[src/rtl/cpu_bus_pkg.sv]
// Shared definitions for the two-source operand/data bus arbiter.
package cpu_bus_pkg;

    localparam int DW = 8;

    localparam logic [1:0] ST_IDLE = 2'd0;
    localparam logic [1:0] ST_OWN0 = 2'd1;
    localparam logic [1:0] ST_OWN1 = 2'd2;

    typedef enum logic [1:0] {
        S_IDLE = ST_IDLE,
        S_OWN0 = ST_OWN0,
        S_OWN1 = ST_OWN1
    } arb_state_t;

endpackage

[src/rtl/bus_arbiter2_mux.sv]
// 8-bit 2:1 data selector: ctrl=0 passes a, ctrl=1 passes b.
module bus_arbiter2_mux
    import cpu_bus_pkg::*;
(
    input  logic [DW-1:0] a,
    input  logic [DW-1:0] b,
    input  logic          ctrl,
    output logic [DW-1:0] y
);

    assign y = ctrl ? b : a;

endmodule

[src/rtl/bus_arbiter2.sv]
// Round-robin two-source bus arbiter with req/gnt/rel handshake, hold watchdog
// and a registered bus byte.
//
// state  | meaning
// S_IDLE | nobody owns the bus, bus_vld drops next cycle
// S_OWN0 | source 0 owns the bus, d0 is captured each edge
// S_OWN1 | source 1 owns the bus, d1 is captured each edge
module bus_arbiter2
    import cpu_bus_pkg::*;
#(
    parameter int MAX_HOLD = 8
) (
    input  logic          clk,
    input  logic          rst_n,
    input  logic [1:0]    req,
    input  logic [1:0]    rel,
    input  logic [DW-1:0] d0,
    input  logic [DW-1:0] d1,
    output logic [1:0]    gnt,
    output logic          sel,
    output logic [DW-1:0] bus_d,
    output logic          bus_vld,
    output logic          timeout
);

    localparam int CW = (MAX_HOLD < 1) ? 1 : $clog2(MAX_HOLD + 1);
    localparam logic [CW-1:0] HOLD_LAST = (MAX_HOLD < 1) ? '0 : CW'(MAX_HOLD - 1);

    arb_state_t    state, state_nxt;
    logic          last_owner, last_owner_nxt;
    logic [CW-1:0] hold_cnt;
    logic          wd_hit;
    logic          wd_exit;
    logic          entering;
    logic [DW-1:0] mux_y;

    assign wd_hit   = (MAX_HOLD != 0) && (hold_cnt == HOLD_LAST);
    assign entering = (state_nxt != S_IDLE) && (state_nxt != state);

    always_comb begin
        state_nxt      = state;
        last_owner_nxt = last_owner;
        wd_exit        = 1'b0;
        case (state)
            S_IDLE: begin
                if (req == 2'b11)
                    state_nxt = last_owner ? S_OWN0 : S_OWN1;
                else if (req[0])
                    state_nxt = S_OWN0;
                else if (req[1])
                    state_nxt = S_OWN1;
            end
            S_OWN0: begin
                if (rel[0] || !req[0] || wd_hit) begin
                    last_owner_nxt = 1'b0;
                    wd_exit        = wd_hit;
                    state_nxt      = req[1] ? S_OWN1 : S_IDLE;
                end
            end
            S_OWN1: begin
                if (rel[1] || !req[1] || wd_hit) begin
                    last_owner_nxt = 1'b1;
                    wd_exit        = wd_hit;
                    state_nxt      = req[0] ? S_OWN0 : S_IDLE;
                end
            end
            default: state_nxt = S_IDLE;
        endcase
    end

    always_ff @(posedge clk or negedge rst_n) begin
        if (!rst_n) begin
            state      <= S_IDLE;
            last_owner <= 1'b1;
            timeout    <= 1'b0;
            sel        <= 1'b0;
            hold_cnt   <= '0;
        end else begin
            state      <= state_nxt;
            last_owner <= last_owner_nxt;
            timeout    <= wd_exit;
            if (entering) begin
                hold_cnt <= '0;
                sel      <= (state_nxt == S_OWN1);
            end else if (state == S_IDLE) begin
                hold_cnt <= '0;
            end else if (hold_cnt != '1) begin
                hold_cnt <= hold_cnt + 1'b1;
            end
        end
    end

    // sel tracks the owner throughout OWN, so the mux output is the owner's byte
    bus_arbiter2_mux u_mux (
        .a    (d0),
        .b    (d1),
        .ctrl (sel),
        .y    (mux_y)
    );

    always_ff @(posedge clk or negedge rst_n) begin
        if (!rst_n) begin
            bus_d   <= '0;
            bus_vld <= 1'b0;
        end else if (state != S_IDLE) begin
            bus_d   <= mux_y;
            bus_vld <= 1'b1;
        end else begin
            bus_vld <= 1'b0;
        end
    end

    assign gnt = {state == S_OWN1, state == S_OWN0};

endmodule

[config.mk]
export PLATFORM = asap7
export DESIGN_NAME = bus_arbiter2
export DESIGN_NICKNAME = d
export VERILOG_FILES = /design/src/rtl/cpu_bus_pkg.sv /design/src/rtl/bus_arbiter2_mux.sv /design/src/rtl/bus_arbiter2.sv
export SDC_FILE = /design/constraint.sdc
export NUM_CORES = 1
export LEC_CHECK = 0
export BUFFER_PORTS_ARGS = -buffer_cell BUFx2_ASAP7_75t_R
export CORE_MARGIN = 1
export CORE_UTILIZATION = 30
export CORNER = TC
export DETAILED_ROUTE_END_ITERATION = 8
export GPL_TIMING_DRIVEN = 1
export PLACE_DENSITY_LB_ADDON = 0.12
export SLEW_MARGIN = 10
export SYNTH_ARGS = -nofsm -noshare
export SYNTH_HDL_FRONTEND = slang
export SYNTH_SLANG_ARGS = --single-unit
[constraint.sdc]
# times in ps, capacitances in fF
create_clock -name clk -period 260 [get_ports clk]
set_input_delay 26 -clock clk [delete_from_list [all_inputs] [get_ports clk]]
set_output_delay 26 -clock clk [all_outputs]
set_load 2 [all_outputs]
==> results of run 1 <==
==> cell usage after synthesis <==
library cell	count
AND2x2	11
AND3x1	1
AND3x2	1
AND4x2	3
AO211x2	1
AO21x1	3
AO221x1	8
AOI21x1	1
BUFx2	5
DFFASRHQNx1	18
INVx1	19
INVx2	1
NAND2x1	6
NOR2x1	1
NOR3x1	1
OA211x2	4
OA21x2	13
OR2x2	1
OR3x1	3
OR4x1	1
TIEHIx1	1
==> power by group through the flow <==
stage / Clock, uW / Sequential [uW] / Combinational, uW
6_report: 50.7 / 145 / 216
5_1_grt: 55.0 / 147 / 227
4_1_cts: 52.2 / 146 / 213
3_5_place_dp: 0 / 149 / 212
3_3_place_gp: 0 / 148 / 211
2_1_floorplan: 0 / 146 / 155
==> sequential cells by signal, summed over array words and instances, names as in the netlist <==
register / flops
bus_d: 8
hold_cnt: 4
state: 2
bus_vld: 1
last_owner: 1
sel: 1
timeout: 1
==> stage by stage <==
step | util, % | power (uW)
2_1_floorplan | - | 301
3_3_place_gp | 41.7 | 360
3_5_place_dp | 41.7 | 361
4_1_cts | 43.2 | 412
5_1_grt | 43.6 | 429
6_report | 43.6 | 411
==> repair_timing <==
item                       4_1_cts  5_1_grt
hold buffers                     4        0
hold endpoints to repair        18        0
setup endpoints to repair        0        1
setup buffers                    0        2
==> layer usage <==
metal  wire length [um]  global-route usage [%]  up-vias
M1                    -                       -      453
M2                  113                    9.24      613
M3                  142                    10.0       50
M4                   19                    1.63       29
M5                   31                    3.46        0
M6                    0                       0        0
M7                    0                       0        -
==> worst register-to-register path, delay by kind of cell, from the launching register on <==
kind	cells	stage delay, ps
flip-flops	1	78
buffers and inverters	1	23
AO/OA/AOI/OAI	2	70
AND/OR/NAND/NOR	1	41
==> worst max path at each step <==
stage	startpoint	endpoint	slack, ps	depth (start not counted)
CTS	state[0]	gnt[0]	0.4	4
floorplan	hold_cnt[1]	state[0]	36	4
global route	state[0]	gnt[0]	8	4
detailed placement	hold_cnt[3]	hold_cnt[1]	36	4
finish	state[0]	gnt[0]	16	4
global placement	hold_cnt[3]	hold_cnt[2]	38	4
==> kinds of logic (layout without fill, tap and decap cells) <==
logic type / Yosys count / in the layout / share of synthesized area [%]
AO/OA/AOI/OAI: 30 / 30 / 24.8
AND/OR/NAND/NOR: 29 / 29 / 18.9
buffers and inverters: 25 / 70 / 8.70
flip-flops: 18 / 18 / 47.3
other: 1 / 18 / 0.303
==> cell type report <==
type	instances	area, sq um	area share, %
inverters	20	0.889	4.41
tie cells	18	0.787	3.90
flip-flops and latches	18	6.82	33.8
clock buffers	4	0.394	1.95
multi-input cells	59	6.30	31.2
well taps	50	1.46	7.23
repair buffers	46	3.53	17.5
==> summary.md, run 1 <==
| Metric | Value |
|---|---|
| HP Class | input pin to asynchronous set/reset pin |
| Combinational Power Share | 52.5% |
| DR vias/cell | 5.33 |
| Post-DP Area | 19.3 sq um |
| Final ANT Viol Nets | 0 |
| Antenna cells | 0 |
| # Max-Cap Violations | 0 |
| DR DRC count | 0 |
| CP Cell Sequence | BUFx6f, INVx1, AND2x2, BUFx2 |
| CP required | 234 ps |
| Reg-to-Reg Start | hold_cnt[3] |
| Crit-path leading delay family | flip-flops |
| Largest net degree at the start of global routing | 18 |
| GRT Total Usage | 4.96% |
| CP endpoint kind | output pin |
| Worst Reg-to-Reg Cells | 4 |
| Final non-filler cell total | 215 |
| Syn Area/Cell | 0.140 sq um |
| Fin area | ~20 sq um |
| WL/cell | between 1 and 1.5 um |
| Vias post-DR | approximately 1100 |
| Post-detail-place hpwl | 244 um |
| Final Routed Wirelength | 305 um |
| Clock Skew | 3.63 ps |
| Seq/Total Area, Yosys | approximately 47% |
| CP Data Arrival Time | 218 ps |
| First DRT Iteration DRCs | 25 |
| Worst-Skew Late Latency | about 46 ps |
| Tcrit/Tclk final | around 94% |
| Slowest stage delay, CP | 78 ps |
| Commonest non-fill, non-tap cell in the layout | BUFx2 |
| FF-to-FF setup slack | between 30 and 40 ps |
| Pre-CTS WS | 35.9 ps |
| Post-synth top area share | 47.3% |
| Clk sinks | 18 |
| Row cnt | 25 |
| Chip width | 8.93 um |
| F_max | 4.10 GHz |
| Final nets | 188 |
| CTS clk-pin slew, worst paths | 32 ps |
| Pint | 263 uW |
| Number of gates resized after CTS | 0 |
| Mapped Area | 14.4 sq um |
| Initial Util | between 30% and 40% |
| Share of cells above drive strength 1 | 51.5% |
| Setup Total Neg Slack | 0 ps |
| Clk buf depth | 2 |
| Core area | between 40 and 50 sq um |
| Final Setup Violations | 0 |
| Number of fill cells | 250 |
| Synth warn | 1 |
| Top cells by area, synth | DFFASRHQNx1 47%, OA21x2 9.2%, AO221x1 8.1%, AND2x2 6.7%, INVx1 5.8% |
| Peak VDD IR | 0.00267 V |
| PortBufs | 34 |
| Leak | 0.0133 uW |
| DIE HEIGHT | 8.93 um |
| Normalized max-slew margin | 76.3% |
| CTS tree | built |
| Critical R2R Capture | hold_cnt[1] |
| Pre-antenna DRT Iters | 2 |
| PwrDens | 20400 mW/mm^2 |
| Sw Pwr | around 150 uW |
| Dominant cell type by area after synthesis | DFFASRHQNx1 |
| Area growth syn-to-layout | 39.9% |
| Gpl congestion | approximately 0.49 |
| Vias in the first global route | 1176 |
| Number of synthesized register bits | 18 |
| Setup ws final | roughly 16 ps |
| Slew Limit Fails | 0 |
| Yosys cell types | 21 |
| Flop pwr share | 35.2% |
| Root buffer cell | BUFx2 |
| Crit path buf inv count | 3 |
| Switching share of power | a little over a third |
| Placed Cells | 205 |
| I/O pins | 35 |
| Critical path class | register to output pin |
| Slowest-stage cell, CP | DFFASRHQNx1 |
| RSZ-0062 raised after global routing | false |
| Gr ovfl total | 0 |
| Post-layout min period | 244 ps |
| Crit Path Max Fanout | 8 |
| Global-route wire length before repair | 487 um |
| Slew @ Worst Pin | 75.9 ps |
| Most frequent cells in the layout | 41 x BUFx2, 19 x INVx1, 18 x DFFASRHQNx1, 18 x TIEHIx1, 13 x OA21x2 |
| Final hold slack | 9.29 ps |
| TritonCTS buffer count | 3 |
| Clock network power share | 12.3% |
| Final Hold Fails | 0 |
| Die Area | 79.8 sq um |
| Run status | completed |
| Element type at the critical path start | register |
| Mapped Cells | 103 |
| CTS HTree Levels | 1 |
Power figures use the tool's default switching activity.
==> inputs of run 2 (changes only) <==
BUFFER_PORTS_ARGS = unset   (was -buffer_cell BUFx2_ASAP7_75t_R)
CAP_MARGIN = 5   (was unset)
DONT_BUFFER_PORTS = 1   (was unset)
==> summary.md, run 2 (same netlist as run 1, synthesis figures left out) <==
| Metric | Value |
|---|---|
| Critical R2R Capture | hold_cnt[2] |
| Core area | between 40 and 50 sq um |
| RSZ-0062 raised after global routing | false |
| Largest regs | bus_d: 8 flops, hold_cnt: 4 flops, state: 2 flops |
| Peak VDD IR | 0.00336 V |
| Vias in the first global route | 968 |
| Final Setup Violations | 0 |
| Final Routed Wirelength | 296 um |
| HP Class | input pin to asynchronous set/reset pin |
| Most frequent cells in the layout | 19 x INVx1, 18 x DFFASRHQNx1, 18 x TIEHIx1 |
| PortBufs | 0 |
| CTS tree | built |
| DR vias/cell | roughly 5.7 |
| Vias post-DR | 1048 |
| Crit Path Max Fanout | 6 |
| Gr ovfl total | 0 |
| Die Area | 79.8 sq um |
| FF-to-FF setup slack | 31 ps |
| Row cnt | 25 |
| M3 routed WL | around 130 um |
| Worst Reg-to-Reg Cells | 4 |
| Final nets | 158 |
| Final non-filler cell total | between 150 and 200 |
| Reg-to-Reg Start | hold_cnt[3] |
| CP required | 291 ps |
| CTS HTree Levels | 1 |
| CP endpoint kind | register |
| Chip width | 8.93 um |
| Worst-Skew Late Latency | 44 ps |
| WL M4 | 24 um |
| Clk buf depth | 2 |
| Slowest-stage cell, CP | DFFASRHQNx1 |
| GRT Total Usage | 4.66% |
| Final ANT Viol Nets | 0 |
| Gpl congestion | approximately 0.49 |
| Crit path buf inv count | 1 |
| I/O pins | 35 |
| Number of fill cells | approximately 240 |
| Pre-antenna DRT Iters | 3 |
| Slew Limit Fails | 0 |
| Critical path class | register to register |
| Leak | roughly 0.011 uW |
| Clk sinks | 18 |
| TritonCTS buffer count | 3 |
| DR DRC count | 0 |
| Initial Util | a little under a third |
| Largest Register | bus_d |
| Crit-path leading delay family | flip-flops |
| Slew @ Worst Pin | 83.9 ps |
| Slowest stage delay, CP | 78 ps |
| Final hold slack | 0.664 ps |
| First DRT Iteration DRCs | 54 |
| Post-DP Area | 16.8 sq um |
| Global-route wire length before repair | 445 um |
| DIE HEIGHT | 8.93 um |
| Setup Total Neg Slack | 0 ps |
| PwrDens | 20400 mW/mm^2 |
| FF/Latch Area | 6.82 sq um |
| Number of gates resized after CTS | 0 |
| CP Cell Sequence | INVx1, OA211x2, AO21x1, AND4x2 |
| Normalized max-slew margin | 73.8% |
| Post-layout min period | 229 ps |
| Antenna cells | 0 |
| Max reg flops | 8 |
| Hold-fix buffers, CTS | 4 |
| M2 WL | 109 um |
| Clock Skew | 3.59 ps |
| Fin area | roughly 18 sq um |
| Element type at the critical path start | register |
| Area occupied by multi-input gates | 6.30 sq um |
| Area growth syn-to-layout | 22.9% |
| Largest net degree at the start of global routing | 19 |
| CP Data Arrival Time | 260 ps |
| Commonest non-fill, non-tap cell in the layout | INVx1 |
| Tcrit/Tclk final | 88.2% |
| Post-Route Utilization | 38.3% |
| Placed Cells | approximately 170 |
| F_max | 4.36 GHz |
| Root buffer cell | BUFx2 |
| Post-CTS Setup Inserts | 0 |
| # Max-Cap Violations | 0 |
| Final Hold Fails | 0 |
| WL/cell | approximately 1.6 um |
| Share of cells above drive strength 1 | between 40% and 50% |
| Post-detail-place hpwl | roughly 220 um |
| CTS clk-pin slew, worst paths | 29 ps |
| Run status | completed |
-- run 2: how the worst max path moves through the flow --
stage / from / end / slack, ps / cells past startpoint
floorplan: hold_cnt[1] / state[0] / 36 / 4
global placement: hold_cnt[3] / hold_cnt[0] / 37 / 4
detailed placement: hold_cnt[3] / hold_cnt[2] / 32 / 4
CTS: hold_cnt[3] / hold_cnt[2] / 31 / 4
global route: hold_cnt[3] / hold_cnt[2] / 25 / 4
finish: hold_cnt[3] / hold_cnt[2] / 31 / 4
-- run 2: where the power goes --
part / total [uW] / switching [uW] / internal (uW)
Clock: 35.8 / 23.7 / 12.1
Sequential: 146 / 22.3 / 124
Combinational: 179 / 92.0 / 86.9
-- run 2: area by class of cell --
cell class / count / share of cell area [%]
sequential: 18 / 38.5
multi-input combinational: 59 / 35.5
tap: 50 / 8.22
timing repair buffer: 16 / 7.07
inverter: 20 / 5.02
tie: 18 / 4.44
clock buffer: 3 / 1.23
-- run 2: metrics by stage --
stage | total power [uW] | worst slack [ps]
floorplan | 301 | 36.4
global placement | 324 | 36.9
detailed placement | 325 | 31.9
CTS | 363 | 31.0
global route | 376 | 25.2
finish | 361 | 30.6
-- run 2: routing by layer --
metal  global-route usage (%)  vias up  part of all wire, %
M2                       9.97      570                   37
M1                          -      392                    -
M4                       1.52       30                  8.1
M7                          0        -                    0
M3                       8.44       56                   45
M5                       3.13        0                  9.8
M6                          0        0                    0
-- run 2: worst register-to-register path: cells and delay by family, from the launching register on --
| family | cells | stage delay [ps] |
|---|---|---|
| compound gates | 2 | 72 |
| buf+inv | 1 | 23 |
| flops | 1 | 78 |
| simple gates | 1 | 43 |
==> inputs of run 3 (changes only) <==
CORE_MARGIN = 2   (was 1)
clock period = 205 ps   (was 260 ps; I/O delays follow)
==> summary.md, run 3 (same netlist as run 1, synthesis figures left out) <==
| Metric | Value |
|---|---|
| Chip width | 10.9 um |
| CP endpoint kind | register |
| Critical path class | register to register |
| PwrDens | approximately 26000 mW/mm^2 |
| CTS tree | built |
| Post-layout min period | 216 ps |
| F_max | 4.62 GHz |
| Clock Skew | 4.29 ps |
| First DRT Iteration DRCs | 56 |
| CTS clk-pin slew, worst paths | 31 ps |
| Final nets | about 170 |
| Row cnt | 25 |
| Initial Util | 31.2% |
| CTS HTree Levels | 1 |
| Largest net degree at the start of global routing | 18 |
| Vias in the first global route | 1120 |
| HP Class | input pin to register |
| Share of cells above drive strength 1 | 49.0% |
| Gpl congestion | 0.514 |
| Area occupied by multi-input gates | 6.56 sq um |
| CP Data Arrival Time | 248 ps |
| Tcrit/Tclk final | 106% |
| Slowest stage delay, CP | 74 ps |
| # Max-Cap Violations | 0 |
| Run status | finished with violations |
| Clk buf depth | 2 |
| Sw Pwr | between 150 and 200 uW |
| Setup ws final | -11.5 ps |
| CP Cell Sequence | BUFx3, AND3x1, OR2x2, AO21x2, AND4x2 |
| Most frequent cells in the layout | 18 x INVx1, 18 x DFFASRHQNx1, 18 x TIEHIx1 |
| M2 Track Usage GR | 6.12% |
| Post-Route Utilization | 42.0% |
| Max reg flops | 8 |
| Normalized max-slew margin | 77.6% |
| Root buffer cell | BUFx2 |
| Final Setup Violations | 8 |
| DR vias/cell | around 5.5 |
| PortBufs | 0 |
| Number of fill cells | 253 |
| Pint | 319 uW |
| Final ANT Viol Nets | 0 |
| Crit Path Max Fanout | 6 |
| Largest regs | bus_d: 8 flops, hold_cnt: 4 flops, state: 2 flops |
| Global-route wire length before repair | 536 um |
| FF/Latch Area | 6.82 sq um |
| Setup Total Neg Slack | -53.1 ps |
| Antenna cells | 0 |
| WL/cell | ~1.7 um |
| Worst-Skew Late Latency | 45 ps |
| Clock network power share | ~9% |
| Failing checks | negative setup slack |
| Gr busiest metal | M3 |
| Flop pwr share | between 30% and 40% |
| CP required | around 240 ps |
| I/O pins | 35 |
| GRT Total Usage | under 10% |
| Clk sinks | 18 |
| RSZ-0062 raised after global routing | true |
| Peak VDD IR | 0.00337 V |
| Pre-antenna DRT Iters | 4 |
| M3 usage | 7.40% |
| Slew Limit Fails | 0 |
| TritonCTS buffer count | 3 |
| Crit path buf inv count | 1 |
| M4 Usage GRT | 1.35% |
| Final Hold Fails | 0 |
| DR DRC count | 0 |
| Slew @ Worst Pin | 71.7 ps |
| Element type at the critical path start | register |
| Largest Register | bus_d |
| Die Area | 120 sq um |
| Post-detail-place hpwl | 268 um |
| Area growth syn-to-layout | 34.9% |
| Crit-path leading delay family | simple AND/OR/NAND/NOR gates |
| Gr ovfl total | 0 |
| Leak | 0.0131 uW |
| Vias post-DR | 1099 |
| Switching share of power | 37.5% |
| Final Routed Wirelength | 343 um |
| Combinational Power Share | 56.6% |
| Slowest-stage cell, CP | DFFASRHQNx1 |
| DIE HEIGHT | between 10 and 15 um |
| Core area | 46.3 sq um |
==> run 3: worst paths after layout <==
| kind | start | to | slack, ps | depth (start not counted) |
|---|---|---|---|---|
| min in group asynchronous | rst_n | last_owner | 7 | 4 |
| min reg2reg | last_owner | last_owner | 74 | 2 |
| min | rel[0] | last_owner | 3 | 3 |
| max | state[1] | hold_cnt[2] | -11 | 5 |
| max in group asynchronous | rst_n | bus_d[1] | 134 | 5 |
| max reg2reg | state[1] | hold_cnt[2] | -11 | 5 |
==> run 3: final cells by class <==
class | count | area share, %
sequential | 18 | 35.1
multi-input combinational | 59 | 33.7
timing repair buffer | 31 | 13.9
tap | 50 | 7.50
inverter | 20 | 4.65
tie | 18 | 4.05
clock buffer | 3 | 1.12
==> run 3: stage by stage <==
| stage | hold WS, ps | instances | total power [uW] | instance area, sq um | setup WS [ps] |
|---|---|---|---|---|---|
| global route | 0.590 | 199 | 531 | 19.4 | -15.4 |
| floorplan | -6.17 | 120 | 382 | 15.2 | -16.3 |
| global placement | -3.01 | 178 | 431 | 17.4 | 1.93 |
| detailed placement | -2.94 | 178 | 433 | 17.4 | -1.41 |
| finish | 3.14 | 199 | 510 | 19.4 | -11.5 |
| CTS | 1.40 | 199 | 509 | 19.3 | -10.2 |
==> run 3: repair_timing <==
action	CTS	global route
setup endpoints to repair	7	16
cloned	0	0
pin swaps	2	0
resized for setup	6	2
setup buffers	5	0
hold buffers	13	0
endpoints found under the hold margin	26	0
==> run 3: per-layer routing <==
metal / vias to the layer above / wire length [um]
M6: 0 / 0
M4: 27 / 22
M1: 421 / -
M3: 56 / 165
M5: 0 / 37
M7: - / 0
M2: 595 / 118
==> run 3: worst register-to-register path, stage delays in order, from the launching register on <==
cell	delay (ps)
DFFASRHQNx1	74
BUFx3	26
AND3x1	23
OR2x2	19
AO21x2	23
AND4x2	38
==> run 3: power by group through the flow <==
stage                     Clock [uW]  Sequential, uW  Combinational, uW
after global routing            50.5             178                303
final                           45.6             175                289
after detailed placement           0             181                252
after CTS                       47.4             176                286
after floorplan                    0             185                197
after global placement             0             181                250
